### src/rtl/jk_excitation_driver.sv
`default_nettype none
// ============================================================================
// Module      : jk_excitation_driver
// Description : Drive side of an N-bit JK flip-flop bank. Accepts a target
//               word and derives per-bit J/K excitation from the fed-back Q.
//               It applies the excitation for one clock, then checks the
//               bank. It re-drives on mismatch and reports done or err.
// Revision    : 1.0 - initial release
// ============================================================================
module jk_excitation_driver #(
    parameter int N           = 4,
    parameter int TOGGLE_MODE = 0,
    parameter int MAX_RETRY   = 2
) (
    input  logic         clk,
    input  logic         rst_n,
    input  logic         in_valid,
    input  logic [N-1:0] in_data,
    output logic         in_ready,
    input  logic [N-1:0] q_fb,
    output logic [N-1:0] j_out,
    output logic [N-1:0] k_out,
    output logic         busy,
    output logic         done,
    output logic         err,
    output logic [N-1:0] mismatch
);

    // Retry budget is held in a 4-bit counter (0..15).
    localparam logic [3:0] C_MAX_RETRY = 4'(MAX_RETRY);

    typedef enum logic [1:0] {
        ST_IDLE  = 2'd0,
        ST_DRIVE = 2'd1,
        ST_CHECK = 2'd2
    } state_t;

    state_t       state_q, state_d;
    logic [N-1:0] target_q, target_d;
    logic [N-1:0] j_q, j_d;
    logic [N-1:0] k_q, k_d;
    logic [N-1:0] mismatch_q, mismatch_d;
    logic [3:0]   retry_q, retry_d;
    logic         in_ready_q, in_ready_d;
    logic         busy_q, busy_d;
    logic         done_q, done_d;
    logic         err_q, err_d;

    logic [N-1:0] exc_target;
    logic [N-1:0] exc_j;
    logic [N-1:0] exc_k;
    logic [N-1:0] diff;

    // Per-bit excitation: differing bits get set/reset or toggle, equal
    // bits hold. In IDLE the incoming word is the target, otherwise the
    // latched one.
    always_comb begin
        exc_target = (state_q == ST_IDLE) ? in_data : target_q;
        diff       = q_fb ^ exc_target;
        if (TOGGLE_MODE != 0) begin
            exc_j = diff;
            exc_k = diff;
        end else begin
            exc_j = diff & exc_target;
            exc_k = diff & ~exc_target;
        end
    end

    // Next-state and registered-output logic for the IDLE/DRIVE/CHECK FSM.
    always_comb begin
        state_d    = state_q;
        target_d   = target_q;
        j_d        = '0;
        k_d        = '0;
        mismatch_d = mismatch_q;
        retry_d    = retry_q;
        in_ready_d = in_ready_q;
        busy_d     = busy_q;
        done_d     = 1'b0;
        err_d      = 1'b0;

        case (state_q)
            ST_IDLE: begin
                in_ready_d = 1'b1;
                busy_d     = 1'b0;
                if (in_valid && in_ready_q) begin
                    target_d   = in_data;
                    j_d        = exc_j;
                    k_d        = exc_k;
                    in_ready_d = 1'b0;
                    busy_d     = 1'b1;
                    retry_d    = 4'd0;
                    state_d    = ST_DRIVE;
                end
            end
            ST_DRIVE: begin
                // Excitation was valid for this whole cycle; the bank has
                // sampled it at this edge, so release J/K.
                state_d = ST_CHECK;
            end
            ST_CHECK: begin
                mismatch_d = q_fb ^ target_q;
                if (q_fb == target_q) begin
                    done_d     = 1'b1;
                    busy_d     = 1'b0;
                    in_ready_d = 1'b1;
                    state_d    = ST_IDLE;
                end else if (retry_q < C_MAX_RETRY) begin
                    retry_d = retry_q + 4'd1;
                    j_d     = exc_j;
                    k_d     = exc_k;
                    state_d = ST_DRIVE;
                end else begin
                    err_d      = 1'b1;
                    busy_d     = 1'b0;
                    in_ready_d = 1'b1;
                    state_d    = ST_IDLE;
                end
            end
            default: begin
                state_d    = ST_IDLE;
                busy_d     = 1'b0;
                in_ready_d = 1'b0;
            end
        endcase
    end

    // State and output registers; reset leaves J=K=0 so the bank holds.
    always_ff @(posedge clk or negedge rst_n) begin
        if (!rst_n) begin
            state_q    <= ST_IDLE;
            target_q   <= '0;
            j_q        <= '0;
            k_q        <= '0;
            mismatch_q <= '0;
            retry_q    <= 4'd0;
            in_ready_q <= 1'b0;
            busy_q     <= 1'b0;
            done_q     <= 1'b0;
            err_q      <= 1'b0;
        end else begin
            state_q    <= state_d;
            target_q   <= target_d;
            j_q        <= j_d;
            k_q        <= k_d;
            mismatch_q <= mismatch_d;
            retry_q    <= retry_d;
            in_ready_q <= in_ready_d;
            busy_q     <= busy_d;
            done_q     <= done_d;
            err_q      <= err_d;
        end
    end

    assign in_ready = in_ready_q;
    assign j_out    = j_q;
    assign k_out    = k_q;
    assign busy     = busy_q;
    assign done     = done_q;
    assign err      = err_q;
    assign mismatch = mismatch_q;

endmodule
`default_nettype wire

### config.mk
export PLATFORM = ihp-sg13g2
export DESIGN_NAME = jk_excitation_driver
export DESIGN_NICKNAME = d
export VERILOG_FILES = /design/src/rtl/jk_excitation_driver.sv
export SDC_FILE = /design/constraint.sdc
export NUM_CORES = 1
export LEC_CHECK = 0
export BUFFER_PORTS_ARGS = -buffer_cell sg13g2_buf_2
export CAP_MARGIN = 5
export CORE_UTILIZATION = 45
export DETAILED_ROUTE_END_ITERATION = 6
export PLACE_DENSITY = 0.78
export SLEW_MARGIN = 15
export SYNTH_ARGS = -nofsm -noshare
export SYNTH_HDL_FRONTEND = slang
export SYNTH_SLANG_ARGS = --single-unit
export TNS_END_PERCENT = 20
### constraint.sdc
create_clock -name clk -period 1.3 [get_ports clk]
set_input_delay 0.13 -clock clk [delete_from_list [all_inputs] [get_ports clk]]
set_output_delay 0.13 -clock clk [all_outputs]
set_load 0.02 [all_outputs]
==> results_dict.tcl, run 1 <==
set metrics [dict create \
    root_buffer "buf_2" \
    dr.pass1.iters 4 \
    worstSetupStartpointType "flop" \
    synthesis.area_sq_um 1949 \
    final_util_pct 54.46 \
    ios 27 \
    antennaDiodeCount 0 \
    busiest_layer "Metal2" \
    setup_tns_ps 0 \
    dp_hpwl_microns 2565 \
    fin_crit_ps 1138 \
    relSlewSlack_pct 89.56 \
    cts_buffers 5 \
    die_height_microns 100.8 \
    drt-initial-drc-count 38 \
    leakagePower_nw 130.6 \
    ys_warn_count 1 \
    pwr-share-comb_pct 28.9 \
    drive_gt1_share_pct 25.95 \
    ys_seq_elements 26 \
    via_per_inst 5.710 \
    path_delay_family "simple AND/OR/NAND/NOR gates" \
    required_ps 1370 \
    critPathCaptureType "flop" \
    postCtsHoldBufs 0 \
    antenna_found_initial 0 \
    powerDensity_nw_per_um2 1117 \
    r2r_end "k_out[3]" \
    yosys.cell_types.count 17 \
    routedWlPerCell_microns 24.48 \
    arrival_ps 1210 \
    path_cells "nand2b_1 -> nor4_2 -> a21oi_2 -> buf_1 -> nor3_1" \
    ir_drop_mv 4.377 \
    clk_pin_slew_ps 90 \
    swShare_pct 26.49 \
    placed_cells 124 \
    criticalPathCategory "flop to flop" \
    crit_fanout 7 \
    crit_path_max_incr_delay_ps 240 \
    placed_cell_area_sq_um 2228 \
    grt_overflow 0 \
    vias 748 \
    critPathBufInv 1 \
    syn-instance-count 92 \
    cp_slowest_cell "dfrbpq_1" \
    hp-start "q_fb[2]" \
    grt_pass1_wl_microns 5148 \
    clk_path_buf_depth 2 \
    p_int_mw 1.875 \
    die_x_microns 100.8 \
    n_tap_cell 0 \
    r2r-start "state_q[0]" \
    slew_viol_final 0 \
    reg2regPathDepth 5 \
    grt.metal3_usage_pct 6.597 \
    grtUsagemetal4_pct 0 \
    die_area_sq_um 10160 \
    rsz0062_at_grt "false" \
    drc 0 \
    crit_end "k_out[3]" \
    hold_viol 0 \
    numClockSinks 26 \
    ys.flop_type "dfrbpq_1" \
    seq_power_share_pct 61.4 \
    final_cell_mix "buf_2 (31), dfrbpq_1 (26), nand2_1 (11)" \
    crit_cells 5 \
    ys_seq_area_share_pct 65.36 \
    final_common_cell "buf_2" \
    synthToLayoutAreaGrowth_pct 17.23 \
    syn-num-nets 103 \
    nets 142 \
    cts_resized 0 \
    fmax_mhz 878.5 \
    fin_area_sq_um 2284 \
    stdcell_count 131 \
    grt_pass1_vias 773 \
    rows 17 \
    use_metal2_pct 13.31 \
    syn_area_per_cell_sq_um 21.18 \
    routabilityCongestion 0.4968 \
    cts_max_level 2 \
    wl_microns 3207 \
    clkPwrFrac_pct 9.6 \
    tightest_slew_ps 261.7 \
    r2r_slack_ps 160 \
    drv_fanout 0 \
    portBuffers 26 \
    status "complete, no violations" \
    grtUsageTotal_pct 4.739 \
    initial_utilization_pct 46.45 \
    skew_ps 18.71 \
    p_sw_uw 676.0 \
    critPathLaunch "state_q[0]" \
    period_share_pct 87.56 \
    antenna_left 0 \
    cts_tree "built" \
    holdCritPathClass "input port to flop" \
    grt_max_degree 9 \
    setup_viol 0 \
    cts_setup_buffers 0 \
    core_sq_um 4195 \
    fillers 235 \
    clk_latency_ps 220 \
    drv_cap 0 \
]
-- worst min-delay path by stage --
stage | slack (ps) | cells past startpoint | to
floorplan | 230 | 0 | busy
global placement | 270 | 2 | mismatch[1]
detailed placement | 280 | 2 | mismatch[1]
CTS | 90 | 3 | k_out[2]
global route | 60 | 3 | k_out[0]
finish | 90 | 3 | k_out[2]
-- layout make-up --
cell class              count  area (sq um)  share of cell area, %
multi-input cells          58         629.6                  27.56
repair buffers             33         286.7                  12.55
flip-flops and latches     26          1274                  55.76
clock inverters             2         10.89                 0.4766
inverters                   7         38.10                  1.668
clock buffers               5         45.36                  1.986
-- per-stage QoR --
stage	setup slack [ps]	hold slack, ps	total power [mW]
detailed placement	181.2	277.7	2.336
CTS	154.4	85.49	2.567
finish	161.7	90.51	2.551
global placement	287.4	271.0	2.302
floorplan	341.6	227.0	2.065
global route	46.88	62.12	2.688
-- flip-flops by register name, indices dropped and copies added, names as in the netlist --
name	count
j_out	4
target_q	4
state_q	2
done	1
in_ready	1
k_out	4
mismatch	4
retry_q	4
busy	1
err	1
-- cell families after synthesis --
| group | after synthesis | synth area share, % |
|---|---|---|
| xor+xnor | 4 | 2.980 |
| simple gates | 36 | 16.20 |
| buf+inv | 8 | 2.328 |
| flops | 26 | 65.36 |
| compound gates | 9 | 4.749 |
| mux | 9 | 8.380 |
-- power by group through the flow --
| stage | logic, mW | registers, mW | clock network, mW |
|---|---|---|---|
| after floorplan | 0.414 | 1.65 | 0 |
| after global placement | 0.729 | 1.57 | 0 |
| after detailed placement | 0.743 | 1.59 | 0 |
| after CTS | 0.747 | 1.57 | 0.251 |
| after global routing | 0.813 | 1.59 | 0.288 |
| final | 0.738 | 1.57 | 0.246 |
-- layer usage --
metal | up-vias | routed length (microns)
Metal1 | 403 | -
Metal2 | 341 | 1903
Metal5 | - | 0
Metal3 | 4 | 1273
Metal4 | 0 | 31
-- cells in the mapped netlist, types with 2 or more instances --
master / n / area [sq um]
and2_1: 2 / 18.14
dfrbpq_1: 26 / 1274
inv_1: 7 / 38.10
mux2_1: 9 / 163.3
nand2_1: 11 / 79.83
nand2b_1: 5 / 45.36
nor2_1: 7 / 50.80
nor2b_1: 3 / 27.22
nor3_1: 5 / 45.36
o21ai_1: 7 / 63.50
xnor2_1: 4 / 58.06
-- worst min-delay path, delay by kind of cell --
kind	cells	cell delay [ps]
buf+inv	2	110
simple gates	1	40
No activity file was read; power rests on OpenSTA's default activity.
==> run 2, diff against run 1 <==
GPL_ROUTABILITY_DRIVEN = 0   (was default)
SLEW_MARGIN = 20   (was 15)
clock period = 1.2 ns   (was 1.3 ns; I/O delays follow)
==> results_dict.tcl, run 2 (synthesized netlist as in run 1, its figures left out) <==
set metrics [dict create \
    status "complete, no violations" \
    final_util_pct 54.89 \
    r2r_end "k_out[1]" \
    drv_cap 0 \
    postCtsHoldBufs 0 \
    worstSetupStartpointType "flop" \
    setup_tns_ps 0 \
    grt_pass1_wl_microns 5227 \
    slew_viol_final 0 \
    powerDensity_nw_per_um2 1203 \
    ir_drop_mv 5.326 \
    period_share_pct 91.64 \
    n_tap_cell 0 \
    clk_path_buf_depth 2 \
    ios 27 \
    rows 17 \
    path_cells "nand2b_1 -> nor4_2 -> a21oi_2 -> buf_1 -> nor3_1" \
    die_area_sq_um 10160 \
    critPathLaunch "state_q[0]" \
    crit_path_max_incr_delay_ps 250 \
    cp_slowest_cell "dfrbpq_1" \
    antennaDiodeCount 0 \
    r2r-start "state_q[0]" \
    drt-initial-drc-count 61 \
    drive_gt1_share_pct 27.07 \
    routed-wl-metal3_microns 1293 \
    root_buffer "buf_2" \
    wl_metal4_microns 21 \
    hold_viol 0 \
    core_sq_um 4195 \
    dr.pass1.iters 4 \
    cts_setup_buffers 0 \
    synthToLayoutAreaGrowth_pct 18.16 \
    fin_crit_ps 1100 \
    drt-metal2-wl_microns 1864 \
    power_mw 2.770 \
    drc 0 \
    arrival_ps 1170 \
    routedWlPerCell_microns 23.91 \
    via_per_inst 5.579 \
    r2r_slack_ps 100 \
    antenna_found_initial 0 \
    clk_latency_ps 210 \
    criticalPathCategory "flop to flop" \
    vias 742 \
    crit_fanout 7 \
    fillers 231 \
    die_height_microns 100.8 \
    cts_buffers 5 \
    dp_hpwl_microns 2557 \
    grt_max_degree 9 \
    wl_microns 3180 \
    grt_overflow 0 \
    crit_end "k_out[1]" \
    fmax_mhz 909.3 \
    skew_ps 11.48 \
    antenna_left 0 \
    reg2regPathDepth 5 \
    drv_fanout 0 \
    holdCritPathClass "input port to flop" \
    portBuffers 26 \
    relSlewSlack_pct 90.10 \
    grtUsageTotal_pct 4.830 \
    final_cell_mix "buf_2 (33), dfrbpq_1 (26), nand2_1 (11)" \
    grt_pass1_vias 823 \
    tightest_slew_ps 248.3 \
    critPathCaptureType "flop" \
    cts_tree "built" \
    cts_resized 0 \
    required_ps 1270 \
    leakagePower_nw 129.7 \
    initial_utilization_pct 46.45 \
    die_x_microns 100.8 \
    setup_viol 0 \
    numClockSinks 26 \
    rsz0062_at_grt "false" \
    cts_max_level 2 \
    final_common_cell "buf_2" \
    clk_pin_slew_ps 80 \
    nets 144 \
]
[run 2: cell types whose count changed in the layout (fill, tap and decap cells not counted), sizes merged]
cell / previous run / this run
buf: 38 / 40
[run 2: worst max-delay path, delay by kind of cell, from the launching register on]
kind	cells	cell delay, ps
buffers and inverters	1	120
AO/OA/AOI/OAI	1	130
AND/OR/NAND/NOR	3	470
flip-flops	1	250
[run 2: through the flow]
step                hold WS, ps  cell area, sq um  setup WS, ps  std cells
detailed placement        277.7              2230         120.0        124
global route              63.23              2302         15.00        133
global placement          273.8              2230         186.9        124
floorplan                 217.0              1949         241.6         92
finish                    79.61              2302         100.3        133
CTS                       72.80              2286         99.79        131
[run 2: where the power goes]
part	internal (mW)	total [mW]	switching (mW)
combinational	0.385	0.814	0.428
sequential	1.57	1.70	0.124
clock	0.0888	0.261	0.172
[run 2: how the worst min path moves through the flow]
| stage | depth (start not counted) | endpoint | from |
|---|---|---|---|
| 6_report | 3 | k_out[2] | q_fb[2] |
| 5_1_grt | 3 | k_out[2] | q_fb[2] |
| 4_1_cts | 3 | k_out[2] | q_fb[2] |
| 3_5_place_dp | 2 | mismatch[3] | mismatch[3] |
| 3_3_place_gp | 2 | mismatch[1] | mismatch[1] |
| 2_1_floorplan | 0 | busy | rst_n |
[run 2: layer usage]
metal   track usage [%]  share of wire, %
Metal2            12.84                59
Metal3            7.257                41
Metal4                0              0.66
Metal5                0                 0
[run 2: cell type report]
| class | count | area, sq um | area share, % |
|---|---|---|---|
| flip-flops and latches | 26 | 1274 | 55.32 |
| clock buffers | 5 | 45.36 | 1.970 |
| multi-input cells | 58 | 629.6 | 27.34 |
| inverters | 7 | 38.10 | 1.655 |
| clock inverters | 2 | 10.89 | 0.4728 |
| repair buffers | 35 | 304.8 | 13.24 |
==> run 3, diff against run 2 <==
PLACE_DENSITY = 0.7   (was 0.78)
==> results_dict.tcl, run 3 (synthesized netlist as in run 1, its figures left out) <==
set metrics [dict create \
    grt_pass1_vias 826 \
    final_cell_mix "buf_2 (31), dfrbpq_1 (24), buf_1 (15)" \
    nets 150 \
    crit_fanout 7 \
    holdCritPathClass "input port to flop" \
    drv_fanout 0 \
    antennaDiodeCount 0 \
    initial_utilization_pct 46.45 \
    hold_viol 0 \
    drive_gt1_share_pct 26.62 \
    grt_overflow 0 \
    p_int_mw 2.086 \
    cts_max_level 2 \
    criticalPathCategory "flop to flop" \
    antenna_found_initial 0 \
    die_x_microns 100.8 \
    r2r_slack_ps 110 \
    status "complete, no violations" \
    rows 17 \
    tightest_slew_ps 237.1 \
    skew_ps 13.34 \
    via_per_inst 5.302 \
    postCtsHoldBufs 0 \
    root_buffer "buf_2" \
    ir_drop_mv 8.636 \
    grt_max_degree 9 \
    fin_crit_ps 1092 \
    ios 27 \
    leakagePower_nw 124.9 \
    drt-initial-drc-count 75 \
    drv_cap 0 \
    p_sw_uw 733.6 \
    critPathCaptureType "flop" \
    fmax_mhz 916.0 \
    routedWlPerCell_microns 22.92 \
    dp_hpwl_microns 2496 \
    die_area_sq_um 10160 \
    seq_power_share_pct 60.4 \
    power_mw 2.820 \
    clk_pin_slew_ps 70 \
    placed_cells 125 \
    antenna_left 0 \
    portBuffers 26 \
    final_common_cell "buf_2" \
    grt_pass1_wl_microns 5241 \
    swShare_pct 26.02 \
    dr.pass1.iters 4 \
    n_tap_cell 0 \
    grtUsageTotal_pct 4.809 \
    arrival_ps 1160 \
    stdcell_count 139 \
    drc 0 \
    numClockSinks 26 \
    period_share_pct 90.98 \
    setup_viol 0 \
    core_sq_um 4195 \
    slew_viol_final 0 \
    clk_latency_ps 210 \
    clk_path_buf_depth 2 \
    powerDensity_nw_per_um2 1199 \
    worstSetupStartpointType "flop" \
    wl_microns 3186 \
    relSlewSlack_pct 90.54 \
    pwr-share-comb_pct 30.4 \
    required_ps 1270 \
    die_height_microns 100.8 \
    vias 737 \
    cts_tree "built" \
    cts_buffers 5 \
    synthToLayoutAreaGrowth_pct 20.67 \
    clkPwrFrac_pct 9.3 \
]
-- run 3: final timing paths --
check | start | end | depth (start not counted)
min in group asynchronous | rst_n | retry_q[2] | 1
worst max register to register | state_q[0] | k_out[0] | 5
worst min-delay path | q_fb[3] | k_out[3] | 3
worst max-delay path | state_q[0] | k_out[0] | 5
worst min register to register | mismatch[3] | mismatch[3] | 2
max in group asynchronous | rst_n | target_q[3] | 2
-- run 3: per-layer routing --
metal,wire length (microns),up-vias,track usage [%]
Metal1,-,416,-
Metal2,1776,319,12.08
Metal3,1401,2,7.743
Metal4,9,0,0
Metal5,0,-,0
-- run 3: area by class of cell --
type                            instances  area [sq um]
Clock buffer                            5         45.36
Clock inverter                          2         10.89
Fill cell                             240          1843
Inverter                                7         38.10
Multi-Input combinational cell         58         635.0
Sequential cell                        26          1277
Timing Repair Buffer                   41         344.7
-- run 3: per-stage QoR --
step                TNS, ps  instance area [sq um]  hold WS [ps]  setup slack (ps)  util, %
global placement          0                   2235         276.2             123.4    53.29
global route         -15.10                   2351         53.56            -10.06    56.06
detailed placement        0                   2235         277.1             40.58    53.29
CTS                       0                   2292         74.71             13.67    54.63
floorplan                 0                   1949         217.0             241.6        -
finish                    0                   2351         90.58             108.3    56.06
-- run 3: power groups by stage --
stage,Combinational (mW),Sequential [mW],Clock [mW]
2_1_floorplan,0.448,1.79,0
3_3_place_gp,0.796,1.71,0
3_5_place_dp,0.803,1.72,0
4_1_cts,0.809,1.70,0.276
5_1_grt,0.958,1.73,0.312
6_report,0.857,1.70,0.261
-- run 3: repair_timing --
action | in CTS | in global routing
setup buffers | 0 | 7
endpoints found under the setup margin | 0 | 8
gates resized for setup | 0 | 3
-- run 3: worst max-delay path, stage by stage (launching register included) --
cell,delay (ps)
dfrbpq_2,230
nand2b_2,150
nor4_2,200
a21oi_2,120
buf_1,140
nor3_1,110
